[config.mk]
export PLATFORM = ihp-sg13g2
export DESIGN_NAME = uart_rx_shift_ctrl
export DESIGN_NICKNAME = d
export VERILOG_FILES = /design/src/rtl/uart_pkg.sv /design/src/rtl/uart_rx_shreg.sv /design/src/rtl/uart_rx_shift_ctrl.sv
export SDC_FILE = /design/constraint.sdc
export NUM_CORES = 1
export LEC_CHECK = 0
export BUFFER_PORTS_ARGS = -buffer_cell sg13g2_buf_2
export CAP_MARGIN = 5
export CELL_PAD_IN_SITES_DETAIL_PLACEMENT = 0
export CELL_PAD_IN_SITES_GLOBAL_PLACEMENT = 1
export CORE_ASPECT_RATIO = 0.8
export CORE_MARGIN = 35
export CORE_UTILIZATION = 44
export DETAILED_ROUTE_END_ITERATION = 7
export PLACE_DENSITY = 0.88
export SLEW_MARGIN = 40
export SYNTH_ARGS = -nofsm -noshare
export SYNTH_HDL_FRONTEND = slang
export SYNTH_SLANG_ARGS = --single-unit
[constraint.sdc]
create_clock -name CLOCK_50 -period 1.2 [get_ports CLOCK_50]
set_input_delay 0.06 -clock CLOCK_50 [delete_from_list [all_inputs] [get_ports CLOCK_50]]
set_output_delay 0.06 -clock CLOCK_50 [all_outputs]
set_load 0.03 [all_outputs]
[src/rtl/uart_pkg.sv]
`default_nettype none
// +----------------------------------------------------------------------------+
// | Package    : uart_pkg                                                      |
// | Description: Shared definitions for the UART receive path: receive FSM     |
// |              state encoding, default clock/baud settings, frame width and  |
// |              the clocks-per-bit helper.                                    |
// | Revision   : 1.0  initial release                                          |
// +----------------------------------------------------------------------------+
package uart_pkg;

  // Default operating point
  localparam int DEF_CLK_HZ = 50_000_000;
  localparam int DEF_BAUD   = 115200;

  // One frame = start + 8 data + stop
  localparam int FRAME_BITS = 10;

  // Receive FSM state encoding
  localparam logic [2:0] IDLE  = 3'd0;
  localparam logic [2:0] START = 3'd1;
  localparam logic [2:0] DATA  = 3'd2;
  localparam logic [2:0] STOP  = 3'd3;
  localparam logic [2:0] DONE  = 3'd4;
  localparam logic [2:0] BREAK = 3'd5;

  typedef enum logic [2:0] {
    S_IDLE  = IDLE,
    S_START = START,
    S_DATA  = DATA,
    S_STOP  = STOP,
    S_DONE  = DONE,
    S_BREAK = BREAK
  } rx_state_e;

  // Integer divide; callers must keep the result >= 4 so the half-bit
  // sample point is meaningful.
  function automatic int clks_per_bit(input int clk_hz, input int baud);
    return clk_hz / baud;
  endfunction

endpackage
`default_nettype wire

[src/rtl/uart_rx_shreg.sv]
`default_nettype none
// +----------------------------------------------------------------------------+
// | Module     : uart_rx_shreg                                                 |
// | Description: 10-bit receive shift register. Each shift_en strobe moves the |
// |              register one place toward bit 0 and loads din into q[9].      |
// |              After a full frame: q[0]=start, q[8:1]=data, q[9]=stop.       |
// | Ports      : CLOCK_50 (in,1)  system clock                                 |
// |              reset_n  (in,1)  asynchronous active-low reset                |
// |              shift_en (in,1)  shift strobe                                 |
// |              din      (in,1)  bit to shift in                              |
// |              q        (out,10) register contents                           |
// | Revision   : 1.0  initial release                                          |
// +----------------------------------------------------------------------------+
module uart_rx_shreg
  import uart_pkg::*;
(
  input  logic                  CLOCK_50,
  input  logic                  reset_n,
  input  logic                  shift_en,
  input  logic                  din,
  output logic [FRAME_BITS-1:0] q
);

  logic [FRAME_BITS-1:0] q_q;
  logic [FRAME_BITS-1:0] q_d;

  always_comb begin
    q_d = q_q;
    if (shift_en) begin
      q_d = {din, q_q[FRAME_BITS-1:1]};
    end
  end

  always_ff @(posedge CLOCK_50 or negedge reset_n) begin
    if (!reset_n) begin
      q_q <= '0;
    end else begin
      q_q <= q_d;
    end
  end

  assign q = q_q;

endmodule
`default_nettype wire

[src/rtl/uart_rx_shift_ctrl.sv]
`default_nettype none
// +----------------------------------------------------------------------------+
// | Module     : uart_rx_shift_ctrl                                            |
// | Description: UART receive sequencer. Synchronises the serial line, detects |
// |              the start bit, times mid-bit sampling, strobes the frame      |
// |              shift register once per bit, validates the stop bit and hands |
// |              the byte to the host with a level-valid / ack handshake and   |
// |              overrun reporting.                                            |
// | Ports      : CLOCK_50   (in,1)  system clock, rising edge                  |
// |              reset_n    (in,1)  asynchronous active-low reset              |
// |              rx         (in,1)  raw serial line, idle high, asynchronous   |
// |              rx_ack     (in,1)  host consumed rx_data (1-cycle pulse)      |
// |              rx_data    (out,8) last good received byte                    |
// |              data_avail (out,1) rx_data holds an unacknowledged byte       |
// |              frame_err  (out,1) pulse: stop bit sampled low                |
// |              overrun    (out,1) pulse: good byte replaced an unacked byte  |
// |              busy       (out,1) receiver not idle                          |
// | Revision   : 1.0  initial release                                          |
// +----------------------------------------------------------------------------+
module uart_rx_shift_ctrl
  import uart_pkg::*;
#(
  parameter int CLK_HZ = DEF_CLK_HZ,
  parameter int BAUD   = DEF_BAUD
) (
  input  logic       CLOCK_50,
  input  logic       reset_n,
  input  logic       rx,
  input  logic       rx_ack,
  output logic [7:0] rx_data,
  output logic       data_avail,
  output logic       frame_err,
  output logic       overrun,
  output logic       busy
);

  localparam int CLKS_PER_BIT = clks_per_bit(CLK_HZ, BAUD);
  localparam int HALF         = CLKS_PER_BIT / 2;
  localparam int CNT_W        = $clog2(CLKS_PER_BIT);

  localparam logic [CNT_W-1:0] CNT_LAST = CNT_W'(CLKS_PER_BIT - 1);
  localparam logic [CNT_W-1:0] CNT_MID  = CNT_W'(HALF - 1);

  // --------------------------------------------------------------------------
  // Two-flop synchroniser; resets to the idle (high) line level so a reset
  // release never looks like a start bit.
  // --------------------------------------------------------------------------
  logic sync1_q;
  logic sync2_q;
  logic rx_s;

  always_ff @(posedge CLOCK_50 or negedge reset_n) begin
    if (!reset_n) begin
      sync1_q <= 1'b1;
      sync2_q <= 1'b1;
    end else begin
      sync1_q <= rx;
      sync2_q <= sync1_q;
    end
  end

  assign rx_s = sync2_q;

  // --------------------------------------------------------------------------
  // Frame shift register
  // --------------------------------------------------------------------------
  logic                  shift_en;
  logic [FRAME_BITS-1:0] shreg_q;

  uart_rx_shreg u_shreg (
    .CLOCK_50 (CLOCK_50),
    .reset_n  (reset_n),
    .shift_en (shift_en),
    .din      (rx_s),
    .q        (shreg_q)
  );

  // Start and stop positions are checked live on rx_s; only the data bits
  // are read back from the register.
  logic unused_frame_bits;
  assign unused_frame_bits = shreg_q[FRAME_BITS-1] ^ shreg_q[0];

  // --------------------------------------------------------------------------
  // FSM, counters and output registers
  // --------------------------------------------------------------------------
  rx_state_e        state_q,      state_d;
  logic [CNT_W-1:0] cnt_q,        cnt_d;
  logic [3:0]       bitn_q,       bitn_d;
  logic [7:0]       rx_data_q,    rx_data_d;
  logic             data_avail_q, data_avail_d;
  logic             frame_err_q,  frame_err_d;
  logic             overrun_q,    overrun_d;
  logic             busy_q,       busy_d;

  always_comb begin
    state_d      = state_q;
    cnt_d        = cnt_q;
    bitn_d       = bitn_q;
    rx_data_d    = rx_data_q;
    data_avail_d = data_avail_q;
    frame_err_d  = 1'b0;
    overrun_d    = 1'b0;
    shift_en     = 1'b0;

    // Host handshake; the DONE branch below overrides this so an ack that
    // coincides with a new byte leaves data_avail set.
    if (rx_ack && data_avail_q) begin
      data_avail_d = 1'b0;
    end

    case (state_q)
      S_IDLE: begin
        if (!rx_s) begin
          state_d = S_START;
          cnt_d   = '0;
        end
      end

      S_START: begin
        if (cnt_q == CNT_MID) begin
          if (rx_s) begin
            // Glitch shorter than half a bit: false start
            state_d = S_IDLE;
          end else begin
            state_d  = S_DATA;
            cnt_d    = '0;
            bitn_d   = '0;
            shift_en = 1'b1;
          end
        end else begin
          cnt_d = cnt_q + 1'b1;
        end
      end

      S_DATA: begin
        if (cnt_q == CNT_LAST) begin
          shift_en = 1'b1;
          cnt_d    = '0;
          bitn_d   = bitn_q + 4'd1;
          if (bitn_q == 4'd7) begin
            state_d = S_STOP;
          end
        end else begin
          cnt_d = cnt_q + 1'b1;
        end
      end

      S_STOP: begin
        if (cnt_q == CNT_LAST) begin
          shift_en = 1'b1;
          cnt_d    = '0;
          if (rx_s) begin
            state_d = S_DONE;
          end else begin
            frame_err_d = 1'b1;
            state_d     = S_BREAK;
          end
        end else begin
          cnt_d = cnt_q + 1'b1;
        end
      end

      S_DONE: begin
        rx_data_d    = shreg_q[8:1];
        data_avail_d = 1'b1;
        overrun_d    = data_avail_q & ~rx_ack;
        state_d      = S_IDLE;
      end

      S_BREAK: begin
        // Hold off until the line returns high so a stuck-low line cannot
        // retrigger a stream of bogus frames.
        if (rx_s) begin
          state_d = S_IDLE;
        end
      end

      default: begin
        state_d = S_IDLE;
      end
    endcase

    // Registered from the next state so busy lines up with state_q
    busy_d = (state_d != S_IDLE);
  end

  always_ff @(posedge CLOCK_50 or negedge reset_n) begin
    if (!reset_n) begin
      state_q      <= S_IDLE;
      cnt_q        <= '0;
      bitn_q       <= '0;
      rx_data_q    <= '0;
      data_avail_q <= 1'b0;
      frame_err_q  <= 1'b0;
      overrun_q    <= 1'b0;
      busy_q       <= 1'b0;
    end else begin
      state_q      <= state_d;
      cnt_q        <= cnt_d;
      bitn_q       <= bitn_d;
      rx_data_q    <= rx_data_d;
      data_avail_q <= data_avail_d;
      frame_err_q  <= frame_err_d;
      overrun_q    <= overrun_d;
      busy_q       <= busy_d;
    end
  end

  assign rx_data    = rx_data_q;
  assign data_avail = data_avail_q;
  assign frame_err  = frame_err_q;
  assign overrun    = overrun_q;
  assign busy       = busy_q;

endmodule
`default_nettype wire

[ihp-sg13g2_excerpts/config.mk]
# From ihp-sg13g2/config.mk (excerpt)
# The design's config.mk overrides what is set with ?=.
export DONT_USE_CELLS += \
sg13g2_lgcp_1 \
sg13g2_sighold \
sg13g2_slgcp_1 \
sg13g2_dfrbp_2
export IO_PLACER_V ?= Metal2
export IO_PLACER_H ?= Metal3
export MIN_ROUTING_LAYER    ?= Metal2
export MAX_ROUTING_LAYER    ?= Metal5
[ihp-sg13g2_excerpts/tech.lef]
# From ihp-sg13g2/lef/sg13g2_tech.lef (excerpt)
LAYER Metal1
  TYPE ROUTING ;
  DIRECTION HORIZONTAL ;
  PITCH 0.42 ;
  WIDTH 0.16 ;
END Metal1
LAYER Metal2
  TYPE ROUTING ;
  DIRECTION VERTICAL ;
  PITCH 0.48 ;
  WIDTH 0.20 ;
END Metal2
LAYER Metal3
  TYPE ROUTING ;
  DIRECTION HORIZONTAL ;
  PITCH 0.42 ;
  WIDTH 0.20 ;
END Metal3
LAYER Metal4
  TYPE ROUTING ;
  DIRECTION VERTICAL ;
  PITCH 0.48 ;
  WIDTH 0.20 ;
END Metal4
LAYER Metal5
  TYPE ROUTING ;
  DIRECTION HORIZONTAL ;
  PITCH 0.42 ;
  WIDTH 0.20 ;
END Metal5
# From ihp-sg13g2/lef/sg13g2_stdcell.lef (excerpt)
SITE CoreSite
  CLASS CORE ;
  SIZE 0.48 BY 3.78 ;
END CoreSite
[ihp-sg13g2_excerpts/setRC.tcl]
# From ihp-sg13g2/setRC.tcl (excerpt)
# Resistance in kohm and capacitance in pF, per um of wire. Final timing uses extracted values instead.
set_layer_rc -layer Metal2 -resistance 2.53519E-03 -capacitance 1.69121E-04
set_layer_rc -layer Metal3 -resistance 1.54329E-03 -capacitance 1.82832E-04
set_layer_rc -layer Metal4 -resistance 6.31424E-04 -capacitance 1.66454E-04
set_layer_rc -layer Metal5 -resistance 6.84051E-04 -capacitance 8.57431E-05
set_wire_rc -signal -resistance 2.07259E-03 -capacitance 1.73072E-04
set_wire_rc -clock -resistance 2.48603E-03 -capacitance 1.44812E-04
[ihp-sg13g2_excerpts/cells.lib]
/* Excerpt of the cell library that the flow read, with its values unchanged. It holds, for a
   selection of cell families, the type with the most total area after synthesis of the first run.
   Some cells of the worst setup path after synthesis of the first run are included. Delay tables
   are given for some arcs of that path. Where several tables fit an arc's edges, the slowest sets
   its delay; tables that set no delay on this path are left out. Everything else is left out. */
/* ihp-sg13g2/lib/sg13g2_stdcell_typ_1p20V_25C.lib */
library (sg13g2_stdcell_typ_1p20V_25C) {
  delay_model : table_lookup;
  capacitive_load_unit (1,pf);
  leakage_power_unit : "1pW";
  time_unit : "1ns";
  voltage_unit : "1V";
  nom_temperature : 25;
  nom_voltage : 1.2;
  operating_conditions (sg13g2_stdcell_typ_1p20V_25C) {
    process : 1;
    temperature : 25;
    voltage : 1.2;
  }
  lu_table_template (TIMING_DELAY_7x7ds1) {
    variable_1 : input_net_transition;
    variable_2 : total_output_net_capacitance;
  }
  cell (sg13g2_buf_4) {
    area : 14.5152;
    pin (X) {
      direction : "output";
      function : "A";
      timing () {
        related_pin : "A";
        timing_sense : positive_unate;
        timing_type : combinational;
        cell_fall (TIMING_DELAY_7x7ds1) {
          index_1 ("0.0186, 0.0966, 0.174, 0.3294, 0.6408, 1.263, 2.5074");
          index_2 ("0.001, 0.0936, 0.156, 0.2592, 0.432, 0.72, 1.2");
          values ( \
            "0.0624446, 0.126646, 0.162059, 0.219971, 0.3164, 0.47678, 0.744084", \
            "0.0998451, 0.165055, 0.200625, 0.258456, 0.354944, 0.515315, 0.782426", \
            "0.124525, 0.191821, 0.227359, 0.285247, 0.381483, 0.541902, 0.809068", \
            "0.159644, 0.231784, 0.267445, 0.325087, 0.421314, 0.581694, 0.848629", \
            "0.206049, 0.287523, 0.324136, 0.381138, 0.476863, 0.636349, 0.903047", \
            "0.260422, 0.356317, 0.393672, 0.451581, 0.546171, 0.704788, 0.970741", \
            "0.316414, 0.433542, 0.476436, 0.536923, 0.632485, 0.792146, 1.05667" \
          );
        }
      }
    }
    pin (A) {
      direction : "input";
      capacitance : 0.00370215;
      rise_capacitance : 0.0038592;
      fall_capacitance : 0.00354511;
    }
  }
  cell (sg13g2_dfrbpq_1) {
    area : 48.9888;
    cell_leakage_power : 510.516;
    pin (Q) {
      direction : "output";
      function : "IQ";
    }
    pin (CLK) {
      direction : "input";
      capacitance : 0.00276968;
      rise_capacitance : 0.00296935;
      fall_capacitance : 0.00253673;
    }
    pin (D) {
      direction : "input";
      capacitance : 0.00141962;
      rise_capacitance : 0.00140953;
      fall_capacitance : 0.00142972;
    }
    pin (RESET_B) {
      direction : "input";
      capacitance : 0.00508666;
      rise_capacitance : 0.00509659;
      fall_capacitance : 0.00507838;
    }
    ff (IQ,IQN) {
      clear : "RESET_B'";
      clocked_on : "CLK";
      next_state : "D";
    }
  }
  cell (sg13g2_mux2_1) {
    area : 18.144;
    cell_leakage_power : 246.339;
    pin (X) {
      direction : "output";
      function : "(!S*A0)+(S*A1)";
      timing () {
        related_pin : "S";
        timing_sense : negative_unate;
        timing_type : combinational;
        when : "(A0 * !A1)";
        cell_rise (TIMING_DELAY_7x7ds1) {
          index_1 ("0.0186, 0.0966, 0.174, 0.3294, 0.6408, 1.263, 2.5074");
          index_2 ("0.001, 0.0234, 0.039, 0.0648, 0.108, 0.18, 0.3");
          values ( \
            "0.115562, 0.184804, 0.228487, 0.300162, 0.420002, 0.619189, 0.950864", \
            "0.148863, 0.218209, 0.261906, 0.333675, 0.453421, 0.652689, 0.984593", \
            "0.169573, 0.238893, 0.282511, 0.354227, 0.473924, 0.673092, 1.00505", \
            "0.198968, 0.268352, 0.312032, 0.383808, 0.503451, 0.702602, 1.03451", \
            "0.239616, 0.309238, 0.352924, 0.424786, 0.544443, 0.743686, 1.07545", \
            "0.291374, 0.361519, 0.405289, 0.477068, 0.596893, 0.796155, 1.12786", \
            "0.354329, 0.426147, 0.46997, 0.541779, 0.661602, 0.861093, 1.19323" \
          );
        }
      }
    }
    pin (A0) {
      direction : "input";
      capacitance : 0.00278055;
      rise_capacitance : 0.00282301;
      fall_capacitance : 0.00273808;
    }
    pin (A1) {
      direction : "input";
      capacitance : 0.00288461;
      rise_capacitance : 0.0029269;
      fall_capacitance : 0.00284232;
    }
    pin (S) {
      direction : "input";
      capacitance : 0.00505031;
      rise_capacitance : 0.00509659;
      fall_capacitance : 0.00500403;
    }
  }
  cell (sg13g2_o21ai_1) {
    area : 9.072;
    cell_leakage_power : 126.64;
    pin (Y) {
      direction : "output";
      function : "!((A1+A2)*B1)";
    }
    pin (A1) {
      direction : "input";
      capacitance : 0.00337155;
      rise_capacitance : 0.00346418;
      fall_capacitance : 0.00327892;
    }
    pin (A2) {
      direction : "input";
      capacitance : 0.0033406;
      rise_capacitance : 0.00352754;
      fall_capacitance : 0.00315366;
    }
    pin (B1) {
      direction : "input";
      capacitance : 0.00320963;
      rise_capacitance : 0.00329962;
      fall_capacitance : 0.00311964;
    }
  }
}
## Use of the excerpt's cells after synthesis of the first run

Instances and area:

| library cell | number | area (um^2) |
|---|---|---|
| dfrbpq_1 | 39 | 1910.6 |
| mux2_1 | 17 | 308.4 |
| o21ai_1 | 14 | 127.0 |
| buf_4 | 1 | 14.5 |
| types not in the excerpt (23) | 101 | 999.6 |
| all cells | 172 | 3360.2 |

## Slew, load and delay along the worst setup path after synthesis of the first run

Ideal clock, no wire load.

- Path type: register to register
- Launch clock arrival: 0.0000 ns

Arc by arc:

| library cell | timing arc | edge in and out | input transition (ns) | fanout | load (pF) | cell delay (ns) | arrival at the output (ns) |
|---|---|---|---|---|---|---|---|
| dfrbpq_1 | CLK -> Q | rise -> rise | 0.0000 | 7 | 0.0211 | 0.2058 | 0.2058 |
| nand2b_1 | B -> Y | rise -> fall | 0.0944 | 1 | 0.0056 | 0.0826 | 0.2884 |
| nor4_2 | C -> Y | fall -> rise | 0.0540 | 9 | 0.0269 | 0.2583 | 0.5467 |
| and3_1 | B -> X | rise -> rise | 0.2833 | 1 | 0.0035 | 0.1855 | 0.7322 |
| o21ai_1 | A2 -> Y | rise -> fall | 0.0402 | 1 | 0.0036 | 0.0568 | 0.7890 |
| buf_4 | A -> X | fall -> fall | 0.0643 | 9 | 0.0428 | 0.1136 | 0.9026 |
| mux2_1 | S -> X | fall -> rise | 0.0479 | 1 | 0.0014 | 0.1293 | 1.0319 |

- Arrival: 1.0319 ns
- Data required time: 1.0820 ns
- Path slack: 0.0501 ns

==> flow_summary.ini, run 1 <==
[timing]
slew_viol_final = 0
fin_skew_ps = 3.993
worst_pin_slew_ps = 237.7
final-setup-viol-count = 0
slew_headroom_pct = 90.52
fin_crit_sh_pct = 97.00
drv_fanout = 0
finalHoldViolCount = 0
fin_crit_ps = 1164
fin_ws_ps = 36.04
fmax_mhz = 859.1
hold_ws_ps = 30.84
setup-tns-final_ps = 0

[synthesis]
yosysMostFrequentCell = dfrbpq_1
synth.distinct_cells = 27
syn_nets = 176
synthTopCellsByArea = dfrbpq_1, mux2_1, o21ai_1, nor2_1, nand2b_1
synth_warnings = 1
synth.ff_latch_count = 39
yosysTopAreaCellShare_pct = 56.86
synth_top_area_cell = dfrbpq_1
syn_inst = 172
synth_area_um2 = 3360
synth.avg_cell_area_um2 = 19.54
ys_seq_area_share_pct = 56.86
ys_dominant_reg_cell = dfrbpq_1
yosys-top-cells-count = dfrbpq_1, mux2_1, o21ai_1, nor2_1, nand2b_1

[grt]
grt_max_degree = 9
grt_pass1_vias = 1497
grt_pass1_wl_mm = 9.216
grt_util_all_layers_pct = 3.243
antenna_found_initial = 0
grt-ovfl-total = 0

[final_layout]
antenna-diode-count = 0
layout.nets = 228
drive_gt1_share_pct = 17.49
final_util_pct = 55.07
finalNonFillerCells = 223
area_growth_pct = 14.69
final_cell_area_um2 = 3854

[worst_setup_path]
crit_type = reg -> reg
worst_ep_arrival_time_ps = 1240
reg2reg_depth = 5
ff2ff_setup_slack_ps = 40
r2r_start = cnt_q[1]
critPathMaxStageDelay_ps = 230
cp_cell_sequence = nand2b_2, nor4_2, buf_2, nand3_1, o21ai_1
startpoint_type = register
cp-end-kind = register
slowest_stage = dfrbpq_2
critPathRequiredTime_ps = 1280
r2r-end = bitn_q[1]
path_max_fanout = 7

[routing]
wl_per_cell_um = 27.31
dr.pass1.iters = 4
drc = 0
dr.first_iter.drc_count = 77
antenna_left = 0
drt-total-wl_mm = 6.091
via_count = 1504
vias_per_cell = 6.744

[clocking]
cts_buffers = 9
path_clk_slew_ps = 40
h-tree-depth = 3
tritoncts = built
clockBufferDepth = 2
clock-sinks = 39
insertion_delay_ps = 220
cts_root_buffer = buf_4

[floorplanning]
rows = 19
ioPinCount = 16
die_w_um = 167.7
initial_utilization_pct = 48.02
die-area_um2 = 24850
nWellTaps = 0
core-area_um2 = 6998
die_h_um = 148.2

[power_and_ir_drop]
p_int_mw = 2.264
p_total_mw = 2.739
pwr-share-clk_pct = 20.1
ir_worst_vdd_uv = 3624
seqPwrFrac_pct = 71.1
switching_power_mw = 0.4748
p_sw_share_pct = 17.34
combPwrFrac_pct = 8.9
powerDensity_nw_per_um2 = 710.6
leakage_nw = 217.3

[placed_design]
port-buffer-count = 15
dpl_worst_slack_ps = 29.28
place_inst = 208
placed_cell_area_um2 = 3643
dp_hpwl_mm = 4.626
place.gp.congestion = 0.4957

[outcome]
outcome = completed

[run]
timing.max_cap.violations = 0

[worst_hold_path]
worst_hold_path.endpoint = overrun
holdCritPathClass = in -> reg
hp-start = rx_ack
whs_path_depth = 3
## repair_timing
item,in CTS,in global routing
hold buffers,1,0
setup endpoints to repair,0,16
resized for setup,0,10
hold endpoints to repair,1,0
setup buffers,0,4
## cell type report
| cell class | count | area, um^2 |
|---|---|---|
| clock inverters | 1 | 5.443 |
| inverters | 7 | 38.10 |
| flip-flops and latches | 39 | 1918 |
| fillers | 370 | 3144 |
| multi-input cells | 121 | 1372 |
| repair buffers | 46 | 390.1 |
| clock buffers | 9 | 130.6 |
## power by group through the flow
| stage | logic, mW | registers (mW) | clock network, mW |
|---|---|---|---|
| floorplan | 0.143 | 1.95 | 0 |
| global placement | 0.219 | 1.95 | 0 |
| detailed placement | 0.226 | 1.96 | 0 |
| CTS | 0.233 | 1.93 | 0.563 |
| global route | 0.260 | 1.95 | 0.610 |
| finish | 0.243 | 1.95 | 0.550 |
## cells by family after synthesis
kind of cell	Yosys count	share of synthesized area (%)
AO/OA/AOI/OAI	35	10.90
XOR/XNOR	2	0.8640
buffers and inverters	12	2.484
flip-flops	39	56.86
multiplexers	17	9.180
AND/OR/NAND/NOR	67	19.71
## flip-flops by register name (all words and copies together) (netlist names)
| register | cells |
|---|---|
| sync1_q | 1 |
| data_avail | 1 |
| bitn_q | 4 |
| rx_data | 8 |
| cnt_q | 9 |
| overrun | 1 |
| state_q | 3 |
| busy | 1 |
| rx_s | 1 |
| frame_err | 1 |
| u_shreg.q | 9 |
## worst max-delay path: cells and delay by family, from the launching register on
family                 cells  cell delay (ps)
AO/OA/AOI/OAI              1              150
AND/OR/NAND/NOR            3              510
flip-flops                 1              230
buffers and inverters      1              140
## routing by layer
metal | up-vias | track usage, % | routed length [um]
Metal5 | - | 0 | 35
Metal4 | 4 | 0.1238 | 303
Metal3 | 58 | 5.879 | 2824
Metal2 | 685 | 7.092 | 2928
Metal1 | 757 | - | -
## placed cells by master (no fill, tap or decap)
master,n
or2_1,3
mux2_1,17
buf_4,11
nor4_2,3
a221oi_1,4
nand4_1,5
and3_2,1
and4_1,2
dfrbpq_1,35
nor3_1,1
nand2b_2,1
and2_1,1
o21ai_1,14
nand2b_1,9
inv_1,8
buf_2,18
and3_1,4
dlygate4sd3_1,1
nand2_1,9
nand3b_1,2
buf_1,25
dfrbpq_2,4
nor3_2,1
nand3_1,9
nor2b_1,2
xnor2_1,2
a21oi_1,8
nor2_1,13
a21o_1,6
a22oi_1,3
or3_1,1
## how the worst max path moves through the flow
stage | to | slack [ps] | startpoint | cells after the start
floorplan | u_shreg.q[2] | 50 | cnt_q[6] | 6
global placement | cnt_q[4] | 40 | cnt_q[5] | 6
detailed placement | bitn_q[1] | 30 | cnt_q[3] | 6
CTS | cnt_q[4] | 3 | cnt_q[5] | 6
global route | bitn_q[1] | -10 | cnt_q[1] | 5
finish | bitn_q[1] | 40 | cnt_q[1] | 5
Power figures use the tool's default switching activity.
==> run 2, diff against run 1 <==
--- a/config.mk
+++ b/config.mk
@@ -11,9 +11,10 @@
 export CELL_PAD_IN_SITES_GLOBAL_PLACEMENT = 1
 export CORE_ASPECT_RATIO = 0.8
 export CORE_MARGIN = 35
-export CORE_UTILIZATION = 44
+export CORE_UTILIZATION = 45
+export CTS_BUF_LIST = sg13g2_buf_4 sg13g2_buf_8
 export DETAILED_ROUTE_END_ITERATION = 7
-export PLACE_DENSITY = 0.88
+export PLACE_DENSITY = 0.9
 export SLEW_MARGIN = 40
 export SYNTH_ARGS = -nofsm -noshare
 export SYNTH_HDL_FRONTEND = slang
==> flow_summary.ini, run 2 (synthesis gave the netlist of run 1 again) <==
[timing]
drv_fanout = 0
fin_skew_ps = 4.709
slew_headroom_pct = 90.64
finalHoldViolCount = 0
fmax_mhz = 871.5
hold_ws_ps = 29.54
setup-tns-final_ps = 0
slew_viol_final = 0
fin_crit_sh_pct = 95.62
worst_pin_slew_ps = 234.6
fin_crit_ps = 1147
final-setup-viol-count = 0

[final_layout]
layout.nets = 228
mostFrequentLayoutCell = dfrbpq_1
multi_input_area_um2 = 1377
regArea_um2 = 1914
final_util_pct = 55.62
fillCellCount = 365
drive_gt1_share_pct = 17.49
final_cell_area_um2 = 3854
antenna-diode-count = 0
final_cell_mix = dfrbpq_1, buf_1, buf_2
area_growth_pct = 14.69

[clocking]
insertion_delay_ps = 220
clock-sinks = 39
h-tree-depth = 3
tritoncts = built
cts_root_buffer = buf_4
cts_buffers = 9
clockBufferDepth = 2
path_clk_slew_ps = 40

[routing]
antenna_left = 0
via_count = 1500
drc = 0
vias_per_cell = 6.726
drt-total-wl_mm = 5.987
wl_per_cell_um = 26.85
dr.pass1.iters = 4
dr.first_iter.drc_count = 76

[grt]
grt_pass1_vias = 1500
grt_max_degree = 9
grt-ovfl-total = 0
grt_util_all_layers_pct = 3.269
antenna_found_initial = 0
grt_pass1_wl_mm = 9.216

[worst_setup_path]
worst_ep_arrival_time_ps = 1250
startpoint_type = register
cp-end-kind = register
path_max_fanout = 8
crit_type = reg -> reg
critPathRequiredTime_ps = 1300

[placed_design]
dp_hpwl_mm = 4.620
port-buffer-count = 15
placed_cell_area_um2 = 3647
place.gp.congestion = 0.4943

[power_and_ir_drop]
p_sw_share_pct = 17.48
ir_worst_vdd_uv = 4898
seqPwrFrac_pct = 70.6
leakage_nw = 213.2
switching_power_mw = 0.4793
pwr-share-clk_pct = 20.4
powerDensity_nw_per_um2 = 711.4
p_int_mw = 2.262
combPwrFrac_pct = 8.9

[floorplanning]
ioPinCount = 16
nWellTaps = 0
die_h_um = 147.3
die-area_um2 = 24540
initial_utilization_pct = 48.49
core-area_um2 = 6929
rows = 19
die_w_um = 166.6

[outcome]
outcome = completed

[run]
timing.max_cap.violations = 0

[worst_hold_path]
holdCritPathClass = in -> reg
run 2: through the flow:
stage	total power, mW	instances	setup WS [ps]
4_1_cts	2.747	220	1.611
6_report	2.742	223	52.54
3_5_place_dp	2.186	208	-2.906
5_1_grt	2.839	223	-11.94
2_1_floorplan	2.094	172	50.13
3_3_place_gp	2.170	208	86.45
run 2: final timing paths:
check,start,to,slack [ps],depth (start not counted)
min reg2reg,sync1_q,rx_s,200,0
max reg2reg,cnt_q[5],u_shreg.q[7],50,6
max,cnt_q[5],u_shreg.q[7],50,6
min in group asynchronous,reset_n,sync1_q,50,1
max in group asynchronous,reset_n,u_shreg.q[6],690,3
min,rx_ack,overrun,30,3
run 2: critical path, stage by stage, from the launching register on:
cell	delay [ps]
dfrbpq_1	200
nand2b_1	100
nor4_2	190
and3_1	170
o21ai_1	90
buf_4	140
mux2_1	150
run 2: layout make-up:
cell class,count,area share [%]
clock inverter,1,0.1412
clock buffer,9,3.390
sequential,39,49.67
multi-input combinational,121,35.73
timing repair buffer,46,10.08
inverter,7,0.9887
run 2: power groups by stage:
| stage | Sequential (mW) | Combinational (mW) | Clock [mW] |
|---|---|---|---|
| finish | 1.94 | 0.245 | 0.561 |
| detailed placement | 1.95 | 0.232 | 0 |
| global route | 1.94 | 0.268 | 0.627 |
| CTS | 1.93 | 0.238 | 0.579 |
| floorplan | 1.95 | 0.143 | 0 |
| global placement | 1.95 | 0.222 | 0 |
run 2: metal layers:
layer / GRT usage, % / part of all wire (%) / vias up / wire, um
Metal5: 0 / 0.62 / - / 37
Metal1: - / - / 751 / -
Metal3: 5.594 / 46 / 37 / 2768
Metal4: 0 / 3.4 / 5 / 202
Metal2: 7.710 / 50 / 707 / 2977
run 2: what timing repair did:
action	4_1_cts	5_1_grt
setup buffers	1	3
endpoints found under the setup margin	6	18
hold endpoints to repair	1	0
gates resized for setup	0	6
gates cloned	0	0
pin swaps	1	6
hold buffers	1	0
==> run 3, diff against run 2 <==
--- a/config.mk
+++ b/config.mk
@@ -11,10 +11,10 @@
 export CELL_PAD_IN_SITES_GLOBAL_PLACEMENT = 1
 export CORE_ASPECT_RATIO = 0.8
 export CORE_MARGIN = 35
-export CORE_UTILIZATION = 45
+export CORE_UTILIZATION = 50
 export CTS_BUF_LIST = sg13g2_buf_4 sg13g2_buf_8
 export DETAILED_ROUTE_END_ITERATION = 7
-export PLACE_DENSITY = 0.9
+export PLACE_DENSITY = 0.94
 export SLEW_MARGIN = 40
 export SYNTH_ARGS = -nofsm -noshare
 export SYNTH_HDL_FRONTEND = slang
==> constraint.sdc (replaced) <==
create_clock -name CLOCK_50 -period 1.1 [get_ports CLOCK_50]
set_input_delay 0.055 -clock CLOCK_50 [delete_from_list [all_inputs] [get_ports CLOCK_50]]
set_output_delay 0.055 -clock CLOCK_50 [all_outputs]
set_load 0.03 [all_outputs]
==> flow_summary.ini, run 3 (synthesis gave the netlist of run 1 again) <==
[power_and_ir_drop]
ir_worst_vdd_uv = 4324
powerDensity_nw_per_um2 = 764.6
leakage_nw = 158.2

[clocking]
h-tree-depth = 3
insertion_delay_ps = 230
cts_buffers = 9
cts_root_buffer = buf_4
path_clk_slew_ps = 50
clock-sinks = 39
clockBufferDepth = 2
tritoncts = built

[timing]
rsz0062_at_grt = yes
slew_viol_final = 0
hold_ws_ps = 23.37
setup-tns-final_ps = -9.733
finalHoldViolCount = 0
fin_ws_ps = -9.733
fin_skew_ps = 11.15
slew_headroom_pct = 90.34
fmax_mhz = 901.1
fin_crit_ps = 1110
worst_pin_slew_ps = 242.3
final-setup-viol-count = 1
drv_fanout = 0
fin_crit_sh_pct = 100.9

[final_layout]
mostFrequentLayoutCell = buf_1
drive_gt1_share_pct = 20.65
final_cell_mix = buf_1, dfrbpq_1, buf_2
fillCellCount = 300
area_growth_pct = 20.84
final_cell_area_um2 = 4061
layout.nets = 246
antenna-diode-count = 0

[worst_setup_path]
startpoint_type = register
critPathRequiredTime_ps = 1220
cp-end-kind = register
path_max_fanout = 3
worst_ep_arrival_time_ps = 1230
crit_type = reg -> reg

[grt]
grt_util_all_layers_pct = 3.593
grt_pass1_vias = 1547
antenna_found_initial = 0
grt_pass1_wl_mm = 9.410
grt-ovfl-total = 0
grt_max_degree = 9

[placed_design]
placed_cell_area_um2 = 3721
dp_hpwl_mm = 4.569
place.gp.congestion = 0.4835
port-buffer-count = 15

[routing]
dr.pass1.iters = 4
drc = 0
dr.first_iter.drc_count = 94
drt-total-wl_mm = 6.231
antenna_left = 0
wl_per_cell_um = 25.23
vias_per_cell = 6.413
via_count = 1584

[floorplanning]
core-area_um2 = 6205
die-area_um2 = 23170
die_h_um = 143.3
die_w_um = 161.7
initial_utilization_pct = 54.15
ioPinCount = 16
rows = 18
nWellTaps = 0

[run]
timing.max_cap.violations = 0

[outcome]
outcome = finished, violations left
violations = setup timing

[worst_hold_path]
holdCritPathClass = in -> reg
-- run 3: worst paths after layout --
check                          from  cells after the start  slack [ps]  endpoint
hold reg to reg             sync1_q                      0         200      rx_s
max in group asynchronous   reset_n                      2         720  cnt_q[0]
min in group asynchronous   reset_n                      1          60  cnt_q[2]
hold / removal               rx_ack                      3          20   overrun
setup / recovery           cnt_q[1]                      7         -10  cnt_q[4]
setup reg to reg           cnt_q[1]                      7         -10  cnt_q[4]
-- run 3: power by group --
part / switching [mW] / internal [mW] / total (mW)
Sequential: 0.0488 / 2.05 / 2.10
Combinational: 0.190 / 0.170 / 0.360
Clock: 0.325 / 0.319 / 0.644
Total: 0.564 / 2.54 / 3.10
-- run 3: final cells by class --
cell class | instances | area, um^2 | area share [%]
Multi-Input combinational cell | 121 | 1384 | 34.09
Inverter | 7 | 38.10 | 0.9383
Clock buffer | 9 | 130.6 | 3.217
Clock inverter | 7 | 38.10 | 0.9383
Sequential cell | 39 | 1923 | 47.36
Timing Repair Buffer | 64 | 546.1 | 13.45
-- run 3: routing by layer --
layer	track usage [%]	up-vias	wire length, um
Metal2	8.322	725	3017
Metal4	0	0	306
Metal3	6.278	60	2907
Metal5	0	-	0
Metal1	-	799	-
-- run 3: repair_timing --
action	CTS	global route
endpoints found under the hold margin	1	0
cloned	0	0
resized for setup	4	10
hold buffers	1	0
setup endpoints to repair	6	22
pin swaps	2	23
setup buffers	3	11
-- run 3: worst max-delay path, stage by stage (launching register included) --
cell and delay [ps]:
dfrbpq_2 190, nand2b_2 120, buf_2 90, nor4_2 200
a221oi_1 130, buf_2 110, a21oi_1 90, o21ai_1 70
-- run 3: per-stage QoR --
step                      utilization [%]  setup WS, ps  cells  power [mW]
after CTS                           63.45         3.729    236       3.072
after global routing                65.44        -53.54    247       3.208
final                               65.44        -9.733    247       3.105
after detailed placement            59.97        -4.570    216       2.409
after global placement              59.97         6.594    216       2.390
after floorplan                         -        -3.758    172       2.290
